<file path="config.mk">
export PLATFORM = asap7
export DESIGN_NAME = fetch_seq_ctrl
export DESIGN_NICKNAME = d
export VERILOG_FILES = /design/src/rtl/fetch_seq_ctrl_pkg.sv /design/src/rtl/fetch_pc_adder.sv /design/src/rtl/fetch_seq_ctrl.sv
export SDC_FILE = /design/constraint.sdc
export NUM_CORES = 1
export LEC_CHECK = 0
export ABC_AREA = 0
export BUFFER_PORTS_ARGS = -buffer_cell BUFx2_ASAP7_75t_R
export CAP_MARGIN = 40
export CORE_MARGIN = 2
export CORE_UTILIZATION = 50
export CORNER = WC
export CTS_CLUSTER_DIAMETER = 25
export DETAILED_ROUTE_END_ITERATION = 16
export GPL_TIMING_DRIVEN = 0
export PLACE_DENSITY = 0.79
export RECOVER_POWER = 50
export REMOVE_ABC_BUFFERS = 1
export SYNTH_ARGS = -nofsm -noshare
export SYNTH_HDL_FRONTEND = slang
export SYNTH_SLANG_ARGS = --single-unit
export TNS_END_PERCENT = 50
</file>
<file path="constraint.sdc">
# times in ps, capacitances in fF
create_clock -name clk -period 1110 [get_ports clk]
set_clock_uncertainty 20 [all_clocks]
set_input_delay 111 -clock clk [delete_from_list [all_inputs] [get_ports clk]]
set_output_delay 111 -clock clk [all_outputs]
set_load 1 [all_outputs]
</file>
<file path="src/rtl/fetch_seq_ctrl_pkg.sv">
// Fetch sequencer shared definitions.
// State encodings, datapath widths and the IF/ID control bundle.
package fetch_seq_ctrl_pkg;

    localparam int PC_W   = 32;
    localparam int LEN_W  = 3;
    localparam int CNT_W  = 16;
    localparam int FCNT_W = 4;

    localparam logic [1:0] ST_IDLE  = 2'd0;
    localparam logic [1:0] ST_RUN   = 2'd1;
    localparam logic [1:0] ST_FLUSH = 2'd2;
    localparam logic [1:0] ST_HALT  = 2'd3;

    // Longest legal instruction in bytes; longer lengths still advance
    // the PC but raise the sticky length error.
    localparam logic [LEN_W-1:0] MAX_LEN = 3'd5;

    typedef struct packed {
        logic req;
        logic stall;
        logic flush;
    } ifid_ctrl_t;

    function automatic logic len_illegal(input logic [LEN_W-1:0] len);
        return len > MAX_LEN;
    endfunction

endpackage

</file>
<file path="src/rtl/fetch_pc_adder.sv">
// Fetch PC incrementer.
// Adds the delivered instruction length; carry-out is dropped so the PC wraps.
module fetch_pc_adder
    import fetch_seq_ctrl_pkg::*;
(
    input  logic [PC_W-1:0]  pc,
    input  logic [LEN_W-1:0] len,
    output logic [PC_W-1:0]  sum
);

    assign sum = pc + {{(PC_W-LEN_W){1'b0}}, len};

endmodule

</file>
<file path="src/rtl/fetch_seq_ctrl.sv">
// Fetch sequencing FSM.
// Drives fetch enable, the fetch PC and IF/ID stall/flush controls.
module fetch_seq_ctrl
    import fetch_seq_ctrl_pkg::*;
#(
    parameter logic [PC_W-1:0] RESET_PC     = 32'h0000_0000,
    parameter int              FLUSH_CYCLES = 2
) (
    input  logic              clk,
    input  logic              rst,
    input  logic              fetch_ack,
    input  logic [LEN_W-1:0]  fetch_len,
    input  logic              dec_stall,
    input  logic              redirect_valid,
    input  logic [PC_W-1:0]   redirect_pc,
    input  logic              halt_req,
    output logic              fetch_req,
    output logic [PC_W-1:0]   fetch_pc,
    output logic              ifid_stall,
    output logic              ifid_flush,
    output logic [1:0]        state_out,
    output logic              len_err,
    output logic [CNT_W-1:0]  stall_cnt
);

    localparam logic [FCNT_W-1:0] FLUSH_LOAD =
        FCNT_W'(FLUSH_CYCLES - 1);

    logic [1:0]        state_q;
    logic [1:0]        state_d;
    logic [PC_W-1:0]   pc_q;
    logic [PC_W-1:0]   pc_d;
    logic [PC_W-1:0]   pc_sum;
    logic [FCNT_W-1:0] fcnt_q;
    logic [FCNT_W-1:0] fcnt_d;
    logic              len_err_q;
    logic [CNT_W-1:0]  stall_cnt_q;
    logic              advance;
    ifid_ctrl_t        ctrl;

    fetch_pc_adder u_adder (
        .pc  (pc_q),
        .len (fetch_len),
        .sum (pc_sum)
    );

    // Next-state, next-PC and IF/ID control decode by state and priority.
    always_comb begin
        state_d    = state_q;
        pc_d       = pc_q;
        fcnt_d     = fcnt_q;
        advance    = 1'b0;
        ctrl.req   = 1'b0;
        ctrl.stall = 1'b0;
        ctrl.flush = 1'b1;
        unique case (state_q)
            ST_IDLE: begin
                state_d = ST_RUN;
            end
            ST_RUN: begin
                ctrl.req = 1'b1;
                if (redirect_valid) begin
                    pc_d    = redirect_pc;
                    fcnt_d  = FLUSH_LOAD;
                    state_d = ST_FLUSH;
                end else if (halt_req) begin
                    state_d = ST_HALT;
                end else if (dec_stall) begin
                    ctrl.stall = 1'b1;
                    ctrl.flush = 1'b0;
                end else if (fetch_ack) begin
                    ctrl.flush = 1'b0;
                    pc_d       = pc_sum;
                    advance    = 1'b1;
                end
            end
            ST_FLUSH: begin
                if (redirect_valid) begin
                    pc_d   = redirect_pc;
                    fcnt_d = FLUSH_LOAD;
                end else if (fcnt_q == '0) begin
                    state_d = ST_RUN;
                end else begin
                    fcnt_d = fcnt_q - 1'b1;
                end
            end
            ST_HALT: begin
                if (redirect_valid) begin
                    pc_d    = redirect_pc;
                    fcnt_d  = FLUSH_LOAD;
                    state_d = ST_FLUSH;
                end
            end
            default: begin
                state_d = ST_IDLE;
            end
        endcase
    end

    // FSM state, fetch PC and flush counter registers.
    always_ff @(posedge clk or posedge rst) begin
        if (rst) begin
            state_q <= ST_IDLE;
            pc_q    <= RESET_PC;
            fcnt_q  <= '0;
        end else begin
            state_q <= state_d;
            pc_q    <= pc_d;
            fcnt_q  <= fcnt_d;
        end
    end

    // Sticky flag for an accepted over-long instruction.
    always_ff @(posedge clk or posedge rst) begin
        if (rst) begin
            len_err_q <= 1'b0;
        end else if (advance && len_illegal(fetch_len)) begin
            len_err_q <= 1'b1;
        end
    end

    // Saturating count of IF/ID stall cycles.
    always_ff @(posedge clk or posedge rst) begin
        if (rst) begin
            stall_cnt_q <= '0;
        end else if (ctrl.stall && stall_cnt_q != '1) begin
            stall_cnt_q <= stall_cnt_q + 1'b1;
        end
    end

    assign fetch_req  = ctrl.req;
    assign ifid_stall = ctrl.stall;
    assign ifid_flush = ctrl.flush;
    assign fetch_pc   = pc_q;
    assign state_out  = state_q;
    assign len_err    = len_err_q;
    assign stall_cnt  = stall_cnt_q;

endmodule

</file>
==> After elaboration in Yosys (flattened, before gate mapping) <==
Index checks and enable logic that the tools add are counted.
{ "word_totals": {"register_bits": 55, "in_bits": 41, "output_inout_bits": 54, "wordCells": 61} }
{ "classes": {"add_sub_neg": 3, "order_cmp": 1, "eq_ne": 14, "muxes": 27, "n_reduce_logical": 11} }
{ "ops": {"columns": ["operator", "count"], "rows": [
  ["2-to-1 mux 32 bit", 5],
  ["one-hot mux 32 bit (2 select lines)", 1],
  ["adder 32 x 3 -> 32 bit", 1],
  ["adder 16 x 1 -> 16 bit (second input constant)", 1],
  ["!= test 16 bit (second input constant)", 1],
  ["!= test 3 bit (second input constant)", 5],
  ["2-to-1 mux 2 bit", 7],
  ["2-to-1 mux 4 bit", 3],
  ["2-to-1 mux 1 bit", 8],
  ["one-hot mux 2 bit (4 select lines)", 1],
  ["one-hot mux 4 bit (2 select lines)", 1],
  ["!= test 2 bit (second input constant)", 3],
  ["AND reduction 5 bit", 1],
  ["== test 2 bit (second input constant)", 2],
  ["logical NOT 4 bit", 1],
  ["!= test 2 x 1 -> 1 bit (second input constant)", 2],
  ["AND reduction 4 bit", 1],
  ["nonzero test 2 bit", 2],
  ["OR reduction 2 bit", 2],
  ["subtractor 4 x 1 -> 4 bit (second input constant)", 1],
  ["greater-than comparator 3 bit (second input constant)", 1],
  ["2-to-1 mux 3 bit", 1],
  ["AND reduction 3 bit", 1],
  ["== test 2 x 1 -> 1 bit (second input constant)", 1],
  ["2 further kinds", 3]
]} }

==> Longest topological paths before layout <==
Gate-level depths: netlist of run 1.
{ "logic_depth": {"ltp_word": 6, "depth_mapped": 8, "depth_no_buf": 8} }

==> Hierarchy <==
Synthesis of run 1 repeated with hierarchy kept, for this count alone.
{ "unflattened": {"cells_unflattened": 452, "area_unflattened_um2": 66.631} }
{ "by_module_without_submodules": {"columns": ["module", "instances", "cells_each", "area_per_inst_um2", "seq_area_each_um2"], "rows": [
  ["fetch_seq_ctrl", 1, 363, 54.879, 20.849],
  ["fetch_pc_adder", 1, 89, 11.751, 0.000]
]} }

==> Least setup slack after synthesis of run 1 <==
OpenSTA, ideal clock, no wires.
{ "synth_timing": {"path_kind": "reg-to-reg", "startpoint": "register pc_q[3], in the netlist fetch_pc[3]", "endpoint": "register pc_q[29], in the netlist fetch_pc[29]", "arrival_ps": 464.5, "required_time_ps": 1054.0, "path_slack_ps": 589.5, "path_stages_with_launch": 8, "path_buffers": 1, "period_less_slack_ps": 520.5, "cell_sequence": "DFFASRHQNx1 > OR3x1 > OR3x1 > OR3x1 > BUFx6f > OR4x1 > NAND3x1 > AND4x2"} }
{ "synth_via": {"elab_chain_cells": 6} }
{ "synth_rtl": {"columns": ["element", "line_no", "source"], "rows": [
  ["start: declaration", "fetch_seq_ctrl.sv:31", "logic [PC_W-1:0] pc_q;"],
  ["start signal: assignment", "fetch_seq_ctrl.sv:108", "pc_q <= pc_d;"],
  ["adder 32 x 3 -> 32 bit", "fetch_pc_adder.sv:11", "assign sum = pc + {{(PC_W-LEN_W){1'b0}}, len};"],
  ["2-to-1 mux 32 bit", "fetch_seq_ctrl.sv:71", "end else if (fetch_ack) begin"],
  ["2-to-1 mux 32 bit", "fetch_seq_ctrl.sv:68", "end else if (dec_stall) begin"],
  ["2-to-1 mux 32 bit", "fetch_seq_ctrl.sv:66", "end else if (halt_req) begin"],
  ["2-to-1 mux 32 bit", "fetch_seq_ctrl.sv:62", "if (redirect_valid) begin"],
  ["one-hot mux 32 bit (2 select lines)", "fetch_seq_ctrl.sv:56", "unique case (state_q)"]
]} }
No other way between the ends. The select of a mux whose other input is x is not followed.
A chain may end at the register's enable or synchronous reset.

==> Final worst setup path of run 1 <==
{ "layout_timing": {"startpoint": "register state_q[0], in the netlist state_out[0]", "endpoint": "output port ifid_flush"} }
{ "layout_via": {"elab_chain_cells": 2} }
{ "layout_rtl": {"columns": ["element", "line_no", "source"], "rows": [
  ["start: declaration", "fetch_seq_ctrl.sv:29", "logic [1:0] state_q;"],
  ["start signal: assignment", "fetch_seq_ctrl.sv:107", "state_q <= state_d;"],
  ["== test 2 x 1 -> 1 bit", "fetch_seq_ctrl.sv:56", null],
  ["2-to-1 mux 3 bit", "fetch_seq_ctrl.sv:56", null],
  ["end: declaration", "fetch_seq_ctrl.sv:20", "output logic ifid_flush,"]
]} }
No other way between the ends.

==> results of run 1 <==
power breakdown:
| group | switching [mW] | total (mW) | internal, mW | leakage (nW) |
|---|---|---|---|---|
| clock network | 0.0151 | 0.0221 | 0.00698 | 11.2 |
| logic | 0.0446 | 0.0904 | 0.0453 | 486 |
| registers | 0.0207 | 0.0828 | 0.0620 | 127 |
| total | 0.0804 | 0.195 | 0.114 | 624 |
placed cells by master, fill, tap and decap left out:
| cell | instances |
|---|---|
| OR3x1 | 30 |
| XNOR2x2 | 9 |
| MAJx2 | 1 |
| AO221x1 | 2 |
| AND2x2 | 18 |
| OA222x2 | 1 |
| OR2x2 | 6 |
| NOR2x1 | 7 |
| INVx3 | 2 |
| NOR3x1 | 3 |
| NAND2x1 | 11 |
| OR5x1 | 11 |
| AOI21x1 | 4 |
| AO21x1 | 29 |
| FAx1 | 1 |
| XNOR2x1 | 1 |
| AOI221x1 | 1 |
| AOI22x1 | 1 |
| AND4x2 | 1 |
| AND3x1 | 10 |
| AO22x1 | 26 |
| BUFx8 | 1 |
| NAND3x1 | 2 |
| OR4x1 | 25 |
| OAI21x1 | 12 |
| AO32x1 | 9 |
| INVx1 | 74 |
| AND4x1 | 5 |
| BUFx6f | 12 |
| DFFASRHQNx1 | 55 |
| BUFx2 | 102 |
| OA211x2 | 4 |
| OAI22x1 | 6 |
| INVx6 | 1 |
| AND3x2 | 1 |
| OA21x2 | 15 |
| AND5x1 | 1 |
| TIEHIx1 | 55 |
metal layers:
layer	GRT usage (%)	up-vias	part of all wire, %
M1	-	1676	-
M2	15.4	2444	36
M3	14.6	288	48
M4	3.26	65	11
M5	2.48	2	4.9
M6	0	0	0
M7	0	-	0
worst max-delay path, cell delays in order, from the launching register on:
cell and delay [ps]:
DFFASRHQNx1 147, INVx1 53, AND3x1 95, AND3x1 57, OR2x2 31, INVx1 10
BUFx2 28
path summary, 6_finish.rpt:
| path | startpoint | endpoint | slack, ps | cells after the start |
|---|---|---|---|---|
| max | state_out[0] | ifid_flush | 465 | 6 |
| min | redirect_pc[8] | fetch_pc[8] | 14 | 3 |
| max reg2reg | fetch_pc[3] | fetch_pc[29] | 525 | 6 |
| min reg2reg | fetch_pc[1] | fetch_pc[1] | 72 | 1 |
| max in group asynchronous | rst | fetch_pc[18] | 874 | 4 |
| min in group asynchronous | rst | stall_cnt[9] | 34 | 3 |
cells by family (layout without fill, tap and decap cells):
logic type | after synthesis | after routing | synth area share (%)
compound gates | 110 | 110 | 23.7
xor+xnor | 10 | 10 | 3.05
fa+ha+maj | 2 | 2 | 0.633
buf+inv | 96 | 192 | 9.35
flops | 55 | 55 | 39.3
other cells | 1 | 55 | 0.0825
simple gates | 131 | 131 | 23.9
registers in the layout, indices dropped and copies added, names as in the netlist:
name       cells
fetch_pc      32
stall_cnt     16
fcnt_q         4
state_out      2
len_err        1
cell type report:
class                      count  area, µm²  share of cell area [%]
multi-input combinational    253       27.2                    41.5
tie                           55       2.41                    3.68
timing repair buffer         109       8.82                    13.5
clock buffer                   6      0.539                   0.824
tap                           74       2.16                    3.30
inverter                      75       3.31                    5.06
sequential                    55       20.8                    31.9
clock inverter                 2      0.190                   0.290
==> results.json, run 1 <==
{
  "whs_ps": 14.5,
  "yosysTopAreaCellShare_pct": 39.3,
  "place_congestion": 0.573,
  "wl_m3_um": 607,
  "io_buffers": 94,
  "syn_inst": 405,
  "drt_iter0_drc": 86,
  "finalSetupViolations": 0,
  "final-max-slew-violation-count": 0,
  "grt_max_degree": 34,
  "crit_type": "flop to primary output",
  "cts_root_buffer": "BUFx2",
  "num-nets-final": 596,
  "grt_pass1_vias": 4135,
  "numCtsBuffers": 5,
  "finalSetupTns_ps": 0,
  "synth.ff_latch_count": 55,
  "slew_headroom_pct": 34.1,
  "yosysWarnings": 1,
  "synthFlopType": "DFFASRHQNx1",
  "routed_wirelength_mm": 1.27,
  "dieArea_um2": 204,
  "synth.top_cells.by_area": "DFFASRHQNx1 39%, AO22x1 6.4%, INVx1 6.1%",
  "ant_nets": 0,
  "n_fill_cell": 591,
  "worstMarginPinSlew_ps": 211,
  "clkSinkCount": 55,
  "drt-m2-wl_um": 457,
  "max_freq_mhz": 1550,
  "synthTopCellsByCount": "74 x INVx1, 55 x DFFASRHQNx1, 30 x OR3x1",
  "syn_to_final_growth_pct": 23.4,
  "vias_per_cell": 7.11,
  "leakage_nw": 624,
  "cts_max_path_buffers": 2,
  "core_um2": 102,
  "pre_cts_ws_ps": 531,
  "crit_path_max_fanout": 8,
  "cts_tree": "built",
  "htree_levels": 2,
  "grt_usage_pct": 7.32,
  "clkLatencyLatePin_ps": 92,
  "drive_above_1_share_pct": 31.4,
  "postPlaceCellArea_um2": 65.1,
  "syn_area_per_cell_um2": 0.131,
  "cp.required_ps": 979,
  "diodes": 0,
  "routedWlPerCell_um": 2.02,
  "cts_hold_buf": 1,
  "powerDensity_nw_per_um2": 2980,
  "critPathArrivalTime_ps": 514,
  "ys_seq_area_share_pct": 39.3,
  "hold_class": "primary input to flop",
  "fp.dieW_um": 14.3,
  "post-route-util_pct": 64.2,
  "irDropWorstVdd_uv": 1270,
  "ios": 95,
  "fin_crit_ps": 645,
  "via_count": 4475,
  "drc": 0,
  "post-synth-top-count-cell": "INVx1",
  "outcome": "completed",
  "dp_cells": 620,
  "num_rows": 37,
  "grt.overflow.total": 0,
  "worstSetupEndpointType": "primary output",
  "start_util_pct": 52.0,
  "synth_area_um2": 53.0,
  "total_power_mw": 0.195,
  "ys_async_sr_fraction_pct": 100,
  "grt_pass1_wl_mm": 2.03,
  "yosys.area.top_type": "DFFASRHQNx1",
  "die_h_um": 14.3,
  "drtPass1Iterations": 4,
  "synth.distinct_cells": 37,
  "cts_post_setup_buffers_inserted": 0,
  "clk_pin_slew_worst_paths_ps": 80,
  "final_hold_viol_count": 0,
  "cts_resized": 0,
  "fin_area_um2": 65.4,
  "route.m4.wl_um": 141,
  "fin_ws_ps": 465,
  "finalCritPeriodShare_pct": 58.1,
  "layout.cells.non_filler": 629,
  "hpwl_mm": 1.01,
  "drv_cap": 0,
  "start_kind": "flop",
  "rsz0062_at_grt": "no"
}
(Power assumes the default switching activity.)
==> run 2: changes to the inputs <==
==> constraint.sdc (replaced) <==
# times in ps, capacitances in fF
create_clock -name clk -period 605 [get_ports clk]
set_clock_uncertainty 20 [all_clocks]
set_input_delay 60.5 -clock clk [delete_from_list [all_inputs] [get_ports clk]]
set_output_delay 60.5 -clock clk [all_outputs]
set_load 1 [all_outputs]
==> run 2 against run 1 <==
Effect of this change: critical path type is now flop to flop; via count up 2.4%; wire length up 1.8%; cell count up 6.4%; critical path depth unchanged.
==> results.json, run 2 (synthesis gave the netlist of run 1 again) <==
{
  "drtPass1Iterations": 4,
  "crit_path_max_fanout": 8,
  "p_comb_share_pct": 47.4,
  "power_switching_mw": 0.149,
  "drt_iter0_drc": 102,
  "ant_nets": 0,
  "worstMarginPinSlew_ps": 209,
  "vias_per_cell": 6.85,
  "ios": 95,
  "outcome": "completed",
  "grt_max_degree": 34,
  "core_um2": 102,
  "clockPowerShare_pct": 11.1,
  "fin_area_um2": 68.4,
  "place_congestion": 0.573,
  "leakage_nw": 663,
  "cts_tree": "built",
  "final-max-slew-violation-count": 0,
  "n_fill_cell": 565,
  "fp.dieW_um": 14.3,
  "irDropWorstVdd_uv": 2340,
  "hold_class": "primary input to flop",
  "seq_area_um2": 20.8,
  "cts_root_buffer": "BUFx2",
  "largest_reg_flops": 32,
  "pre_cts_ws_ps": 42.9,
  "p_seq_share_pct": 41.4,
  "fin_ws_ps": 20.1,
  "syn_to_final_growth_pct": 28.9,
  "rsz0062_at_grt": "no",
  "intPower_mw": 0.214,
  "io_buffers": 94,
  "slew_headroom_pct": 34.8,
  "critPathArrivalTime_ps": 631,
  "cp.required_ps": 651,
  "via_count": 4582,
  "finalCritPeriodShare_pct": 96.7,
  "dieArea_um2": 204,
  "htree_levels": 2,
  "grt_usage_pct": 7.49,
  "die_h_um": 14.3,
  "start_kind": "flop",
  "postPlaceCellArea_um2": 65.1,
  "num_rows": 37,
  "cts_max_path_buffers": 2,
  "fin_crit_ps": 585,
  "routed_wirelength_mm": 1.29,
  "worstSetupEndpointType": "flop",
  "crit_type": "flop to flop",
  "drive_above_1_share_pct": 36.0,
  "finalSetupTns_ps": 0,
  "multi_input_area_um2": 27.2,
  "diodes": 0,
  "powerDensity_nw_per_um2": 5330,
  "finalSetupViolations": 0,
  "mostFrequentLayoutCell": "BUFx2",
  "drc": 0,
  "max_freq_mhz": 1710,
  "drv_cap": 0,
  "routedWlPerCell_um": 1.93,
  "layout_common_cells": "142 x BUFx2, 74 x INVx1, 55 x DFFASRHQNx1, 55 x TIEHIx1, 30 x OR3x1",
  "grt_pass1_wl_mm": 2.10,
  "hpwl_mm": 1.01,
  "clkSinkCount": 55,
  "numCtsBuffers": 5,
  "start_util_pct": 52.0,
  "clkLatencyLatePin_ps": 92,
  "rrSetupSlack_ps": 20,
  "clk_pin_slew_worst_paths_ps": 78,
  "grt_pass1_vias": 4317,
  "num-nets-final": 636,
  "grt.overflow.total": 0,
  "final_hold_viol_count": 0,
  "p_sw_share_pct": 40.9
}
==> run 2: final timing paths <==
check / from / end / depth (start not counted)
setup / recovery: fetch_pc[3] / fetch_pc[29] / 6
hold / removal: redirect_pc[13] / fetch_pc[13] / 5
setup reg to reg: fetch_pc[3] / fetch_pc[29] / 6
hold reg to reg: fetch_pc[1] / fetch_pc[1] / 1
max in group asynchronous: rst / fetch_pc[16] / 5
min in group asynchronous: rst / stall_cnt[12] / 5
==> run 2: critical path, cell delays in order (launching register included) <==
cell	delay (ps)
DFFASRHQNx1	135
OR3x1	71
OR3x1	75
OR3x1	89
OR4x1	81
NAND3x1	33
AND4x2	53
==> run 2: through the flow <==
stage / hold WS [ps] / instances / power, mW / utilization [%]
6_report: 5.24 / 669 / 0.364 / 67.0
5_1_grt: 3.97 / 669 / 0.381 / 67.0
4_1_cts: 2.44 / 664 / 0.363 / 67.1
3_5_place_dp: 58.4 / 620 / 0.321 / 63.8
3_3_place_gp: 73.5 / 606 / 0.313 / 61.5
2_1_floorplan: 48.3 / 438 / 0.259 / -
==> run 2: repair_timing <==
item | 4_1_cts | 5_1_grt
setup buffers | 0 | 4
hold buffers | 36 | 1
gates resized for setup | 0 | 0
hold endpoints to repair | 86 | 1
setup endpoints to repair | 0 | 1
==> run 2: final cells by class <==
class	count	share of cell area, %
clock buffers	6	0.789
clock inverters	2	0.277
inverters	75	4.84
multi-input cells	253	39.7
flip-flops and latches	55	30.5
well taps	74	3.16
tie cells	55	3.52
repair buffers	149	17.2
==> run 2: layer usage <==
| metal | track usage (%) | share of wire (%) | vias to the layer above | wire [µm] |
|---|---|---|---|---|
| M5 | 2.29 | 4.3 | 0 | 56 |
| M2 | 16.0 | 36 | 2489 | 467 |
| M3 | 15.2 | 49 | 278 | 633 |
| M1 | - | - | 1756 | - |
| M7 | 0 | 0 | - | 0 |
| M6 | 0 | 0 | 0 | 0 |
| M4 | 2.86 | 10 | 59 | 134 |
==> run 2: power by group through the flow <==
stage / Sequential, mW / Combinational, mW / Clock (mW)
6_report: 0.151 / 0.173 / 0.0405
5_1_grt: 0.154 / 0.184 / 0.0439
4_1_cts: 0.151 / 0.171 / 0.0411
3_5_place_dp: 0.153 / 0.167 / 0
3_3_place_gp: 0.153 / 0.161 / 0
2_1_floorplan: 0.147 / 0.113 / 0
==> run 3: changes to the inputs <==
--- a/config.mk
+++ b/config.mk
@@ -6,7 +6,7 @@
 export NUM_CORES = 1
 export LEC_CHECK = 0
 export ABC_AREA = 0
-export BUFFER_PORTS_ARGS = -buffer_cell BUFx2_ASAP7_75t_R
+export BUFFER_PORTS_ARGS = -buffer_cell BUFx4_ASAP7_75t_R
 export CAP_MARGIN = 40
 export CORE_MARGIN = 2
 export CORE_UTILIZATION = 50
==> run 3 against run 2 <==
Effect of this change: the flow now finishes with violations (max-slew violations); combinational power rose by 9.8%; via count barely moved; worst hold slack improved by 2.6 ps; die area did not move; core utilization rose by 2.2 points; maximum frequency rose by 0.71%; sequential power barely moved; largest cell class unchanged; largest power group unchanged.
==> results.json, run 3 (synthesis gave the netlist of run 1 again) <==
{
  "outcome": "finished with violations",
  "violations": "max-slew violations",
  "hpwl_mm": 1.04,
  "clockPowerShare_pct": 10.7,
  "ios": 95,
  "power_switching_mw": 0.149,
  "slowest_delay_ps": 135,
  "num_rows": 37,
  "finalCritPeriodShare_pct": 96.0,
  "final-max-slew-violation-count": 27,
  "path_common_cell": "OR3x1",
  "crit_path_max_fanout": 8,
  "core_um2": 102,
  "irDropWorstVdd_uv": 2020,
  "mostFrequentLayoutCell": "BUFx4",
  "seq_area_um2": 20.8,
  "die_h_um": 14.3,
  "drv_cap": 0,
  "max_freq_mhz": 1720,
  "ant_nets": 0,
  "cts_root_buffer": "BUFx2",
  "dieArea_um2": 204,
  "dp_cells": 619,
  "p_comb_share_pct": 49.8,
  "routed_wirelength_mm": 1.34,
  "n_fill_cell": 542,
  "rsz0062_at_grt": "no",
  "grt_max_degree": 34,
  "start_kind": "flop",
  "grt_pass1_wl_mm": 2.14,
  "finalSetupViolations": 0,
  "place_congestion": 0.575,
  "vias_per_cell": 6.92,
  "use_m4_pct": 3.45,
  "powerDensity_nw_per_um2": 5410,
  "finalSetupTns_ps": 0,
  "final_hold_viol_count": 0,
  "critPathArrivalTime_ps": 628,
  "largest_reg_flops": 32,
  "cts_max_path_buffers": 2,
  "layout.cells.non_filler": 662,
  "num-nets-final": 629,
  "leakage_nw": 741,
  "m2_usage_pct": 15.8,
  "clkLatencyLatePin_ps": 93,
  "drive_above_1_share_pct": 35.2,
  "drtPass1Iterations": 3,
  "intPower_mw": 0.232,
  "fin_crit_ps": 581,
  "syn_to_final_growth_pct": 33.1,
  "slew_headroom_pct": -11.3,
  "drc": 0,
  "grt_usage_pct": 7.72,
  "hold_class": "primary input to flop",
  "worstSetupEndpointType": "flop",
  "clkSinkCount": 55,
  "drt_iter0_drc": 126,
  "htree_levels": 2,
  "crit_type": "flop to flop",
  "grt_busiest_layer": "M3",
  "fin_ws_ps": 24.2,
  "grt_pass1_vias": 4273,
  "numCtsBuffers": 5,
  "layout_common_cells": "94 x BUFx4, 74 x INVx1, 55 x DFFASRHQNx1, 55 x TIEHIx1, 41 x BUFx2",
  "start_util_pct": 52.0,
  "diodes": 0,
  "routedWlPerCell_um": 2.02,
  "clk_pin_slew_worst_paths_ps": 81,
  "grt.overflow.total": 0,
  "p_sw_share_pct": 39.1,
  "io_buffers": 94,
  "via_count": 4584,
  "fp.dieW_um": 14.3,
  "pre_cts_ws_ps": 23.7,
  "worstMarginPinSlew_ps": 356,
  "crit_chain": "OR3x1, OR3x1, OR3x1, OR4x1, NAND3x1, AND4x2",
  "cp.required_ps": 652,
  "cts_tree": "built",
  "slowest_stage": "DFFASRHQNx1",
  "total_power_mw": 0.382,
  "m3_usage_pct": 16.0,
  "p_seq_share_pct": 39.5,
  "multi_input_area_um2": 27.2
}
-- run 3: worst max-delay path, delay by kind of cell, from the launching register on --
family | cells | cell delay [ps]
flops | 1 | 135
simple gates | 6 | 398
-- run 3: worst paths after layout --
| check | startpoint | to | slack [ps] | cells after the start |
|---|---|---|---|---|
| max | fetch_pc[3] | fetch_pc[29] | 24 | 6 |
| min | redirect_pc[29] | fetch_pc[29] | 8 | 3 |
| max reg2reg | fetch_pc[3] | fetch_pc[29] | 24 | 6 |
| min reg2reg | fcnt_q[3] | fcnt_q[3] | 72 | 1 |
| max in group asynchronous | rst | fetch_pc[7] | 231 | 5 |
| min in group asynchronous | rst | stall_cnt[13] | 95 | 4 |
-- run 3: per-stage QoR --
stage	area (µm²)	utilization, %	hold slack [ps]
4_1_cts	69.8	68.4	0.0960
3_3_place_gp	65.5	64.2	73.2
3_5_place_dp	67.6	66.3	72.5
2_1_floorplan	53.7	-	48.3
6_report	70.6	69.2	7.79
5_1_grt	70.6	69.2	1.09
-- run 3: what timing repair did --
| action | CTS | global route |
|---|---|---|
| hold buffers | 19 | 15 |
| endpoints found under the setup margin | 1 | 0 |
| resized for setup | 0 | 0 |
| hold endpoints to repair | 41 | 22 |
| setup buffers | 1 | 0 |
-- run 3: layout make-up --
cell class	count	area share, %
well taps	74	3.06
clock buffers	6	0.764
multi-input cells	253	38.5
tie cells	55	3.41
inverters	75	4.69
clock inverters	2	0.269
flip-flops and latches	55	29.5
repair buffers	142	19.8
-- run 3: power groups by stage --
stage	Clock [mW]	Sequential [mW]	Combinational, mW
floorplan	0	0.147	0.113
global placement	0	0.153	0.180
detailed placement	0	0.154	0.186
CTS	0.0416	0.150	0.191
global route	0.0443	0.154	0.201
finish	0.0409	0.151	0.190
-- run 3: metal layers --
metal | routed length (µm) | share of wire, %
M5 | 52 | 3.9
M4 | 149 | 11
M6 | 0 | 0
M7 | 0 | 0
M3 | 682 | 51
M2 | 455 | 34
